## src/rtl/sum4_bcc_pkg.sv

```systemverilog
// Shared constants for the sum4_bcc registered ripple-carry adder.
//   SUM4_WIDTH : default operand width in bits
//   SUM4_RES_W : width of the full result {cout, S}
//   res_width(): result width for an arbitrary operand width
package sum4_bcc_pkg;

  localparam int SUM4_WIDTH = 4;
  localparam int SUM4_RES_W = SUM4_WIDTH + 1;

  function automatic int res_width(input int w);
    return w + 1;
  endfunction

endpackage

```

## src/rtl/sum4_bcc_sum1bcc.sv

```systemverilog
// sum1bcc: purely combinational 1-bit full adder, one stage of the ripple chain.
// Ports:
//   a, b : operand bits
//   ci   : carry in from the previous stage
//   s    : sum bit
//   co   : carry out to the next stage
module sum1bcc (
  input  logic a,
  input  logic b,
  input  logic ci,
  output logic s,
  output logic co
);

  assign s  = a ^ b ^ ci;
  assign co = (a & b) | (a & ci) | (b & ci);

endmodule

```

## src/rtl/sum4_bcc.sv

```systemverilog
// sum4_bcc: unsigned adder built from a ripple chain of sum1bcc stages, with
// the result captured in an output register (one clock of latency).
// Ports:
//   clk       : rising-edge clock
//   rst_n     : asynchronous active-low reset, clears S, cout and out_valid
//   xi, yi    : unsigned addends
//   in_valid  : xi/yi are captured on this clock edge
//   S         : registered sum bits, (xi+yi) mod 2^WIDTH
//   cout      : registered carry out
//   out_valid : S/cout hold a result captured from a valid input
//
// Handshake: valid-only. Every edge with in_valid=1 captures a new result and
// raises out_valid for the following cycle; there is no ready, so the block
// accepts one operand pair per cycle without stalling. An edge with
// in_valid=0 keeps S/cout unchanged and drops out_valid.
module sum4_bcc
  import sum4_bcc_pkg::*;
#(
  parameter int WIDTH = SUM4_WIDTH
) (
  input  logic             clk,
  input  logic             rst_n,
  input  logic [WIDTH-1:0] xi,
  input  logic [WIDTH-1:0] yi,
  input  logic             in_valid,
  output logic [WIDTH-1:0] S,
  output logic             cout,
  output logic             out_valid
);

  localparam int RES_W = res_width(WIDTH);

  // carry[i] is the carry into stage i; carry[WIDTH] is the final carry out.
  logic [WIDTH:0]   carry;
  logic [WIDTH-1:0] sum_comb;
  logic [RES_W-1:0] res_comb;

  assign carry[0] = 1'b0;

  for (genvar i = 0; i < WIDTH; i++) begin : g_stage
    sum1bcc u_fa (
      .a  (xi[i]),
      .b  (yi[i]),
      .ci (carry[i]),
      .s  (sum_comb[i]),
      .co (carry[i+1])
    );
  end

  assign res_comb = {carry[WIDTH], sum_comb};

  // Result register. Operands are only looked at when in_valid is high, so
  // unknown values on xi/yi during idle cycles never reach the outputs.
  always_ff @(posedge clk or negedge rst_n) begin
    if (!rst_n) begin
      S         <= '0;
      cout      <= 1'b0;
      out_valid <= 1'b0;
    end else begin
      out_valid <= in_valid;
      if (in_valid) begin
        {cout, S} <= res_comb;
      end
    end
  end

endmodule

```

## config.mk

```make
export PLATFORM = ihp-sg13g2
export DESIGN_NAME = sum4_bcc
export DESIGN_NICKNAME = d
export VERILOG_FILES = /design/src/rtl/sum4_bcc_pkg.sv /design/src/rtl/sum4_bcc_sum1bcc.sv /design/src/rtl/sum4_bcc.sv
export SDC_FILE = /design/constraint.sdc
export NUM_CORES = 1
export LEC_CHECK = 0
export BUFFER_PORTS_ARGS = -buffer_cell sg13g2_buf_2
export CAP_MARGIN = 10
export CORE_AREA = 18 18 81 84
export CTS_CLUSTER_SIZE = 5
export DETAILED_ROUTE_END_ITERATION = 8
export DIE_AREA = 0 0 99 102
export HOLD_SLACK_MARGIN = 0.12
export PLACE_DENSITY_LB_ADDON = 0.1
export SYNTH_ARGS = -nofsm -noshare
export SYNTH_HDL_FRONTEND = slang
export SYNTH_HIERARCHICAL = 1
export SYNTH_SLANG_ARGS = --single-unit
```

## constraint.sdc

```tcl
create_clock -name clk -period 1 [get_ports clk]
set_input_delay 0.05 -clock clk [delete_from_list [all_inputs] [get_ports clk]]
set_output_delay 0.05 -clock clk [all_outputs]
set_load 0.03 [all_outputs]
```

==> metrics list, run 1 <==
- The run finished with clean final reports.
* Final count of hold timing violations: 0
- Number of max-cap violations: 0
- For the final database, setup skew stands at 0 ps.
- After clock tree synthesis, the setup repair step added 0 buffers.
* Vias in the first global route: 300
* Cell leakage power: 200 nW
- Setup WS pre-CTS: -173 ps
* Share of synthesized area occupied by flip-flops and latches: 0.488
* Fraction of the mapped netlist area in simple logic gates: 0.0964
* Number of warnings issued by yosys: 7
- Buffers inserted during clock tree synthesis total 3.
- The worst setup path is launched from an input port.
- Core region area: around 0.0040 mm^2
- Dividing the detail-routed via count by the number of cells gives 4.72.
- Cell area after synthesis: about 600 um^2
- The average instance in the mapped netlist occupies 18.8 um^2.
* Post-detail-place hpwl: 1020 um
- Fraction of final layout cells with drive strength greater than 1: 0.386
- Floorplan die width: between 90 and 100 um
* Setup repair after global routing missed its margin: false
- Worst path max stage delay: 100 ps
* Number of distinct library cells after synthesis: 6
- Worst Path Max Fanout: 3
- CP cell instances: buf_2 > a21oi_1 > nor2_2 > a21oi_1 > nor2_2 > a21oi_1 > nor2_2 > buf_1 > a21oi_1 > nor2_1 > mux2_1
- Final worst slack: 126 ps
* CP dominant cell by count: a21oi_1
- Maximum clock frequency: 1.14 GHz
* Peak supply drop: about 0.0024 V
- From synthesis to final layout, the design area changed by 39.2%.
* Data arrival, critical path: about 910 ps
- Kind of critical path: in -> reg
- Pin placement for this block handled 17 I/O pins.
- Port buffering added 16 buffers.
* Worst EP required: 1030 ps
- Post-route total power: 0.676 mW
- The tree is rooted in a buf_2.
- Measured along the y axis, the die boundary spans 102 um.
- Most common library cell in the layout ignoring fill and taps: buf_2
- After synthesis, the largest family of logic cells by area is XOR/XNOR gates.
* Slowest cell on the critical path: mux2_1
* Violation count after the first detailed-route iteration: 13
* Final Max Tran Viols: 0
* Worst r2r src: S[0]
- Overall global routing resource usage: 0.0193
* H-tree depth: 1
- In the layout the commonest cells are buf_2 (19), xnor2_1 (8), dfrbpq_1 (6), mux2_1 (5), nor2_1 (5).
* Routed length on Metal2: approximately 670 um
* Total global routing overflow: 0
- Routed length on Metal4: 0 um
- Final nets: 70
* Worst reg2reg endpoint: S[0]
- Clock latency reported for the late side of the worst-skew pair: around 150 ps
- Tapcells: 0
* Post-synthesis sequential element count: 6
- Max clock buf depth: 2
* Via count: between 200 and 300
- The max-fanout violation count was 0.
- For this configuration, the core starts out at a cell density of 0.150.
- The cell count after synthesis came out at 32.
- Class of the tightest hold or removal check: in -> async
- Of the post-synthesis cell area, the part taken by muxes is 0.151.
- The count of nets left with antenna violations once routing finished came out at 0.
* Compound-gate portion of the synthesized area: 0.0602
- TritonCTS built the clock tree.
- After detailed routing, the number of remaining DRC violations is 0.
- Measured against its own limit, the worst slew margin works out to 0.962.
* Initial antenna violation count: 0
- Num Clock Sinks: 6
* Clock period minus final worst setup slack: 874 ps
- STA classifies the critical path endpoint as a flop.
* Average wire length per cell after detail routing: ~21 um
- The pre-antenna-repair detailed-routing pass consisted of 2 iterations.
- Wire length reported by the detailed router: 1220 um
- Final RePlAce weighted congestion: ~0.47
- For the pin with the worst max-slew slack, the measured transition is roughly 95 ps.
* Area of the die: approximately 0.010 mm^2
* Maximum number of pins on one net before global-route repair: 7
* Count of endpoints failing setup in the final report: 0
- Dividing the final minimum period by the clock period gives 0.874.
* Diodes inserted: 0
- The setup check on the worst reg-to-reg path leaves a slack of 590 ps.
- The number of cells on the worst reg-to-reg path is 1.
- Dividing total power by cell area gives a power density of 806 mW/mm^2.
* Routed length on Metal3: approximately 560 um
* Number of rows created at floorplan: 17
- Clock-pin slew of the registers on the worst-case setup and hold paths: 40 ps
- Wire length of the first global-routing pass: 1940 um
* Post-synthesis share of cell area spent on xor and xnor gates: 0.193
power by group:
group / switching (mW) / internal, mW / total, mW
clock: 0.0565 / 0.0589 / 0.116
sequential: 0.0141 / 0.375 / 0.389
combinational: 0.0911 / 0.0798 / 0.171
registers in the layout, indices dropped and copies added (netlist names):
name and cells:
out_valid 1, cout 1, S 4
Yosys cell counts:
cell type | n | area share
a21oi_1 | 4 | 0.060
xnor2_1 | 8 | 0.19
tielo | 1 | 0.012
nor2_1 | 8 | 0.096
mux2_1 | 5 | 0.15
dfrbpq_1 | 6 | 0.49
through the flow:
stage	utilization	area [um^2]	instances	setup TNS, ps	hold WS [ps]
floorplan	-	617	34	0	82.2
global placement	0.195	784	53	-307	213
detailed placement	0.195	784	53	-344	214
CTS	0.207	831	57	0	140
global route	0.209	838	57	0	140
finish	0.209	838	57	0	134
layer usage:
layer | up-vias | share of wire | GRT usage
Metal3 | 0 | 0.45 | 0.0308
Metal1 | 157 | - | -
Metal2 | 112 | 0.55 | 0.0480
Metal4 | 0 | 0 | 0
Metal5 | - | 0 | 0
cell families (layout without fill, tap and decap cells):
kind of cell | after synthesis | in the layout
flops | 6 | 6
buf+inv | 0 | 23
xor+xnor | 8 | 8
simple gates | 8 | 8
mux | 5 | 5
compound gates | 4 | 4
other cells | 1 | 3
final cells by class:
cell class                 count  area (um^2)
timing repair buffer          20          183
clock buffer                   3         27.2
sequential                     6          294
multi-input combinational     25          312
tie                            3         21.8
fill                         300         3170
worst max-delay path by stage:
stage / cells after the start / slack (ps) / startpoint / end
CTS: 11 / 20 / xi[0] / cout
finish: 11 / 130 / xi[0] / cout
floorplan: 9 / 1 / xi[0] / S[3]
detailed placement: 10 / -170 / xi[0] / S[3]
global route: 10 / 30 / xi[0] / S[3]
global placement: 10 / -150 / xi[0] / S[3]
repair_timing:
action	in CTS	in global routing
hold endpoints to repair	1	0
hold buffers	1	0
endpoints found under the setup margin	2	2
pin swaps	0	0
resized for setup	1	2
critical path, delay by kind of cell:
kind	cells	cell delay, ps
mux	1	100
simple gates	4	350
buf+inv	2	140
compound gates	4	270
No activity file was read; power rests on OpenSTA's default activity.
==> run 2, diff against run 1 <==
==> constraint.sdc (replaced) <==
create_clock -name clk -period 0.9 [get_ports clk]
set_input_delay 0.045 -clock clk [delete_from_list [all_inputs] [get_ports clk]]
set_output_delay 0.045 -clock clk [all_outputs]
set_load 0.03 [all_outputs]
==> metrics list, run 2 (same netlist as run 1, synthesis figures left out) <==
* Routed length on Metal3: approximately 580 um
* Final nets: 74
- Worst Path Max Fanout: 3
- The count of final hold-check violations came to 0.
- STA classifies the critical path startpoint as an input port.
- Clock tree from TritonCTS: built
* Count of endpoints failing setup in the final report: 0
- After routing, the total negative slack on setup checks comes to 0 ps.
- STA classifies the critical path endpoint as a flop.
- In the final layout, the registers with the most flip-flops are S (4), cout (1), out_valid (1).
* Number of rows created at floorplan: 17
- Reg power frac: 0.567
- For the worst-skew pair, the clock arrives at the later sink with an insertion delay of 140 ps.
* Maximum clock frequency: approximately 1.2 GHz
- The total overflow left after global routing is 0.
* Routed length on Metal2: around 700 um
- Of the total power, the clock network draws 0.167.
- Routed length on Metal4: 0 um
* Post-detailed-route count of antenna-violating nets: 0
* Floorplan die width: 99 um
- The number of buffers and inverters on the critical path is 1.
- The max-slew violation total from the final report was 0.
- Placed cell count: 53
- Power spread over the standard cell area amounts to roughly 850 mW/mm^2.
- Entering global routing, the biggest net connects 7 pins.
- Clock period minus final worst setup slack: 829 ps
- Overall global routing resource usage: 0.0207
- Core region area: approximately 0.004 mm^2
* Final Skew: 0 ps
* Clock-pin slew of the registers on the worst-case setup and hold paths: roughly 40 ps
* Average wire length per cell after detail routing: 21.1 um
- S holds more flip-flops than any other register.
- For this block, the initial DRC count from the detailed router was 19.
- Kind of critical path: in -> reg
- After detailed routing, the number of vias per cell comes to roughly 4.6.
- Of the total power, the share spent switching nets is 0.240.
- Initial antenna violation count: 0
* Proportion of power drawn by combinational gates: 0.267
* Power Internal: between 0.5 and 0.6 mW
- The number of global-route vias before repair came to just over 300.
- The floorplan step defined a die boundary enclosing just over 0.01 mm^2.
- Cell family with most CP delay: simple AND/OR/NAND/NOR gates
- Slowest cell on the critical path: xnor2_1
- Measured against its own limit, the worst slew margin works out to 0.964.
* Fraction of final layout cells with drive strength greater than 1: 0.426
* # fillers: approximately 300
* Largest register FFs: 4
* Num Clock Sinks: 6
- Worst EP required: approximately 930 ps
- Post-Route Hold Slack: 161 ps
* Layout area overhead: 48.8%
- Max clock buf depth: 2
* Number of search-and-repair iterations in the first detailed-routing pass: 2
* Switching power: 0.183 mW
- Class of the tightest hold or removal check: in -> reg
- Number of ports placed on the die boundary: 17
* Total CTS buffers: 3
- Cell leakage power: roughly 200 nW
* Starting Density: 0.150
- The signal on the critical path passes through buf_2 > a21oi_2 > nor2_2 > a21oi_2 > nor2_2 > a21oi_2 > nor2_2 > xnor2_1 > xnor2_1 > mux2_1.
- In the finished design, the share of the clock period the worst path needs comes to 0.921.
- Root buf cell: buf_2
- The max-fanout violation count is 0.
- The tool flagged a number of max-cap violations equal to 0.
- The run finished with clean final reports.
- Most frequent cells in the layout: buf_2 (19), xnor2_1 (8), dfrbpq_1 (6), buf_1 (6), mux2_1 (5)
- Final RePlAce weighted congestion: about 0.47
- At the pin with the least slew margin, the transition time is between 90 and 100 ps.
- For the worst setup path, the data arrival time is 860 ps.
- The first global-routing pass estimated a little over 2000 um of wire.
- During tapcell insertion the tool placed 0 well taps.
* DRC violation count after routing: 0
- In this design, the stage delay of the slowest critical-path cell is approximately 110 ps.
- Filler-free cell count of the finished design: 61
- Leaving out fill and tap cells, the most frequent cell in the layout is buf_2.
- H-tree depth: 1
* Diodes inserted: 0
- Total of buffers placed on input and output ports: 16
- Peak supply drop: a little over 0.004 V
- Via count: 280
- Wire length reported by the detailed router: about 1300 um
- Height of the chip: roughly 100 um
[run 2: power groups by stage]
stage / Sequential [mW] / Clock [mW] / Combinational (mW)
finish: 0.432 / 0.127 / 0.203
global route: 0.438 / 0.150 / 0.221
CTS: 0.434 / 0.131 / 0.194
detailed placement: 0.437 / 0 / 0.192
global placement: 0.438 / 0 / 0.191
floorplan: 0.479 / 0 / 0.0690
[run 2: worst paths after layout]
path                        from    to  slack, ps  depth (start not counted)
max                        xi[0]  S[3]         70                         10
min                        xi[3]  S[3]        160                          3
max reg2reg                 S[3]  S[3]        500                          1
min reg2reg                 S[1]  S[1]        320                          1
max in group asynchronous  rst_n  S[0]        390                          2
min in group asynchronous  rst_n  S[2]        490                          2
[run 2: final cells by class]
type	instances	area [um^2]	area share
multi-input cells	25	332	0.370
flip-flops and latches	6	294	0.328
repair buffers	24	221	0.247
clock buffers	3	27.2	0.0304
tie cells	3	21.8	0.0243
[run 2: through the flow]
stage | setup WS [ps] | utilization | instance area (um^2) | total power [mW]
detailed placement | -133 | 0.198 | 795 | 0.629
finish | 71.0 | 0.224 | 896 | 0.761
floorplan | 22.4 | - | 628 | 0.548
global placement | -118 | 0.198 | 795 | 0.628
global route | -1.74 | 0.224 | 896 | 0.809
CTS | 22.6 | 0.209 | 838 | 0.759
[run 2: what timing repair did]
| action | CTS | global route |
|---|---|---|
| resized for setup | 0 | 4 |
| endpoints found under the hold margin | 1 | 1 |
| hold buffers | 1 | 1 |
| setup buffers | 0 | 3 |
| endpoints found under the setup margin | 0 | 2 |
[run 2: layer usage]
metal / vias up / GRT usage / share of wire
Metal2: 115 / 0.0536 / 0.55
Metal4: 0 / 0 / 0
Metal5: - / 0 / 0
Metal1: 165 / - / -
Metal3: 0 / 0.0312 / 0.45
==> run 3, diff against run 2 <==
--- a/config.mk
+++ b/config.mk
@@ -5,15 +5,14 @@
 export SDC_FILE = /design/constraint.sdc
 export NUM_CORES = 1
 export LEC_CHECK = 0
-export BUFFER_PORTS_ARGS = -buffer_cell sg13g2_buf_2
 export CAP_MARGIN = 10
 export CORE_AREA = 18 18 81 84
 export CTS_CLUSTER_SIZE = 5
 export DETAILED_ROUTE_END_ITERATION = 8
 export DIE_AREA = 0 0 99 102
+export DONT_BUFFER_PORTS = 1
 export HOLD_SLACK_MARGIN = 0.12
 export PLACE_DENSITY_LB_ADDON = 0.1
 export SYNTH_ARGS = -nofsm -noshare
 export SYNTH_HDL_FRONTEND = slang
-export SYNTH_HIERARCHICAL = 1
 export SYNTH_SLANG_ARGS = --single-unit
==> constraint.sdc (replaced) <==
create_clock -name clk -period 0.85 [get_ports clk]
set_input_delay 0.0425 -clock clk [delete_from_list [all_inputs] [get_ports clk]]
set_output_delay 0.0425 -clock clk [all_outputs]
set_load 0.03 [all_outputs]
==> metrics list, run 3 <==
- For this design the ratio of total power to cell area is between 900 and 1000 mW/mm^2.
* Final Skew: 0 ps
- Count of endpoints failing setup in the final report: 0
- H-tree depth: 1
- The root buffer cell chosen for the clock tree is buf_2.
* Layout Utilization: 0.186
- Final worst slack: approximately 250 ps
- Number of max-cap violations: 0
- Total of buffers placed on input and output ports: 0
- Row generation in the floorplan step produced 17 rows.
- Together, buffers and inverters on the worst path number 1.
- Cell leakage power: just over 200 nW
* Final Max Tran Viols: 0
- Post-synthesis sequential element count: 6
- The cell that appears most often on the critical path is nand4_1.
- Cell area after synthesis: 608 um^2
- Sum of negative setup slack: 0 ps
- Clock tree synthesis found a total of 6 sinks.
- Floorplan die width: approximately 100 um
* Wire length of the first global-routing pass: roughly 2200 um
* Area of the die: 0.0101 mm^2
* Total global routing overflow: 0
* Overall global routing resource usage: 0.0209
- Slew Limit Headroom: 0.919
- Counting flops per register, the top entry is S.
- The initial antenna violation count came to 0.
- DR vias/cell: between 6 and 7
- The congestion estimate from routability-driven global placement came to 0.496.
- Total cell area at the placement stage: approximately 600 um^2
- Synth top area share: 0.484
* Number of ports placed on the die boundary: 17
- Static timing analysis puts the maximum clock frequency at roughly 1.7 GHz.
- Walking the worst path, the cells encountered are dlygate4sd3_1 > nand4_1 > nand4_1.
- Crit share post-route: 0.703
- The library cells used most frequently in the layout, excluding fill and tap cells, are dfrbpq_1 (6), nand2_1 (5), dlygate4sd3_1 (5), xnor2_1 (4), nor2_1 (4).
* Class of the tightest hold or removal check: in -> reg
- Core region area: 0.00401 mm^2
- Via count: 272
- Largest register FFs: 4
- After layout, the design draws a total of 0.705 mW.
* Cell family with most CP delay: buffers and inverters
- Data arrival, critical path: between 600 and 700 ps
* Number of warnings issued by yosys: 1
* Vias in the first global route: around 320
- Most common library cell in the layout ignoring fill and taps: dfrbpq_1
- Slowest cell on the critical path: dlygate4sd3_1
- Across the VDD grid, the largest voltage drop is around 0.0019 V.
- Once detail routing completed, the nets flagged for antenna violations numbered 0.
- The clock reaches the later pin of the worst-skew pair after about 140 ps.
- Regs by FF count: S (4), cout (1), out_valid (1)
- Compared with the post-synthesis result, the final layout area differs by 22.7%.
- Sorting the synthesized cells by how often they occur yields dfrbpq_1 (6), nand2_1 (5), nor2_1 (4), xnor2_1 (4).
- The smallest clock period supported by the final layout is computed as 598 ps.
* Outcome: finished, final reports clean
- In the final layout, the share of cells above drive strength 1 is 0.0889.
- Height of the chip: 102 um
- dfrbpq_1 takes more of the synthesized area than any other cell.
- TritonCTS created 3 clock buffers.
- Filler-free cell count of the finished design: 45
- Nature of the critical path endpoint: flop
* Maximum number of pins on one net before global-route repair: 11
- The worst setup path is launched from an input port.
* Number of distinct library cells after synthesis: 15
- Final nets: between 50 and 60
- Mapped Avg Cell Area: approximately 17 um^2
- Across all hold checks on the routed design, the worst slack comes to 144 ps.
- Setup repair after global routing left no endpoint under its margin.
- For this run, design rule violations remaining after detail routing come to 0.
* Number of max-fanout violations in the final report: 0
* Setup WS pre-CTS: ~170 ps
* Clock tree from TritonCTS: built
- Final count of hold timing violations: 0
- Worst Path Max Fanout: 2
* Starting Density: 0.152
* Tapcells: 0
- Gate count of the mapped netlist: 36
* Clock-pin slew of the registers on the worst-case setup and hold paths: around 40 ps
* Transition time at the pin with the least slew margin: between 200 and 250 ps
* Average wire length per cell after detail routing: between 30 and 40 um
- The most used flip-flop cell after synthesis is dfrbpq_1.
* Violation count after the first detailed-route iteration: 6
* Worst path max stage delay: around 380 ps
* Top cells by area in the synthesized netlist: dfrbpq_1 (48%), xnor2_1 (9.6%), mux2_1 (6.0%)
* Wire length reported by the detailed router: 1370 um
* Cell with the most instances after synthesis: dfrbpq_1
- Max clock buf depth: 2
- For the worst setup path, the data required time is approximately 860 ps.
- The number of nets in the synthesized netlist is 47.
* Kind of critical path: in -> reg
* Setup bufs post-CTS: 0
- Of the synthesized area, sequential elements account for 0.484.
- Placed cell count: 35
- Cell area after layout: 746 um^2
- The first detailed-routing pass took 2 iterations.
- Diodes inserted: 0
[run 3: cell count changes in the layout (fill, tap and decap cells not counted), moves of 4 or more]
cell,change
buf_1,-6
nor2_2,-4
buf_2,-16
xnor2_1,-4
nand2_1,+5
[run 3: cell type report]
type                    count  area, um^2
fillers                   299        3260
multi-input cells          28         299
flip-flops and latches      6         294
repair buffers              7         120
clock buffers               3        27.2
inverters                   1        5.44
[run 3: timing repair]
item                                   in CTS  in global routing
setup endpoints to repair                   0                  2
hold buffers                                6                  0
gates resized for setup                     0                  4
endpoints found under the hold margin      12                  0
[run 3: metal layers]
metal   track usage  share of wire  vias to the layer above  wire, um
Metal1            -              -                      146         -
Metal2       0.0480           0.50                      126       681
Metal3       0.0364           0.50                        0       690
Metal4            0              0                        0         0
Metal5            0              0                        -         0
[run 3: power by group]
part           switching (mW)  internal, mW
sequential             0.0583         0.428
combinational          0.0363        0.0521
clock                  0.0610        0.0692
[run 3: final timing paths]
kind                            cells after the start   endpoint  slack, ps  start
max in group asynchronous                           1       S[1]        310  rst_n
worst min-delay path                                3       S[1]        140  xi[0]
min in group asynchronous                           1  out_valid        520  rst_n
worst min register to register                      2       S[0]        410   S[0]
worst max-delay path                                3       cout        250  xi[3]
worst max register to register                      2       cout        290   cout
[run 3: cells by family (layout without fill, tap and decap cells)]
logic type | count (synthesis) | count (layout) | synth area share
simple gates | 16 | 16 | 0.221
xor+xnor | 6 | 6 | 0.143
flops | 6 | 6 | 0.484
compound gates | 4 | 4 | 0.0686
mux | 2 | 2 | 0.0597
buf+inv | 2 | 11 | 0.0239
[run 3: worst reg2reg max path, stage by stage (launching register included)]
cell and delay [ps]:
dfrbpq_1 260, nand2_1 80, nand4_1 100
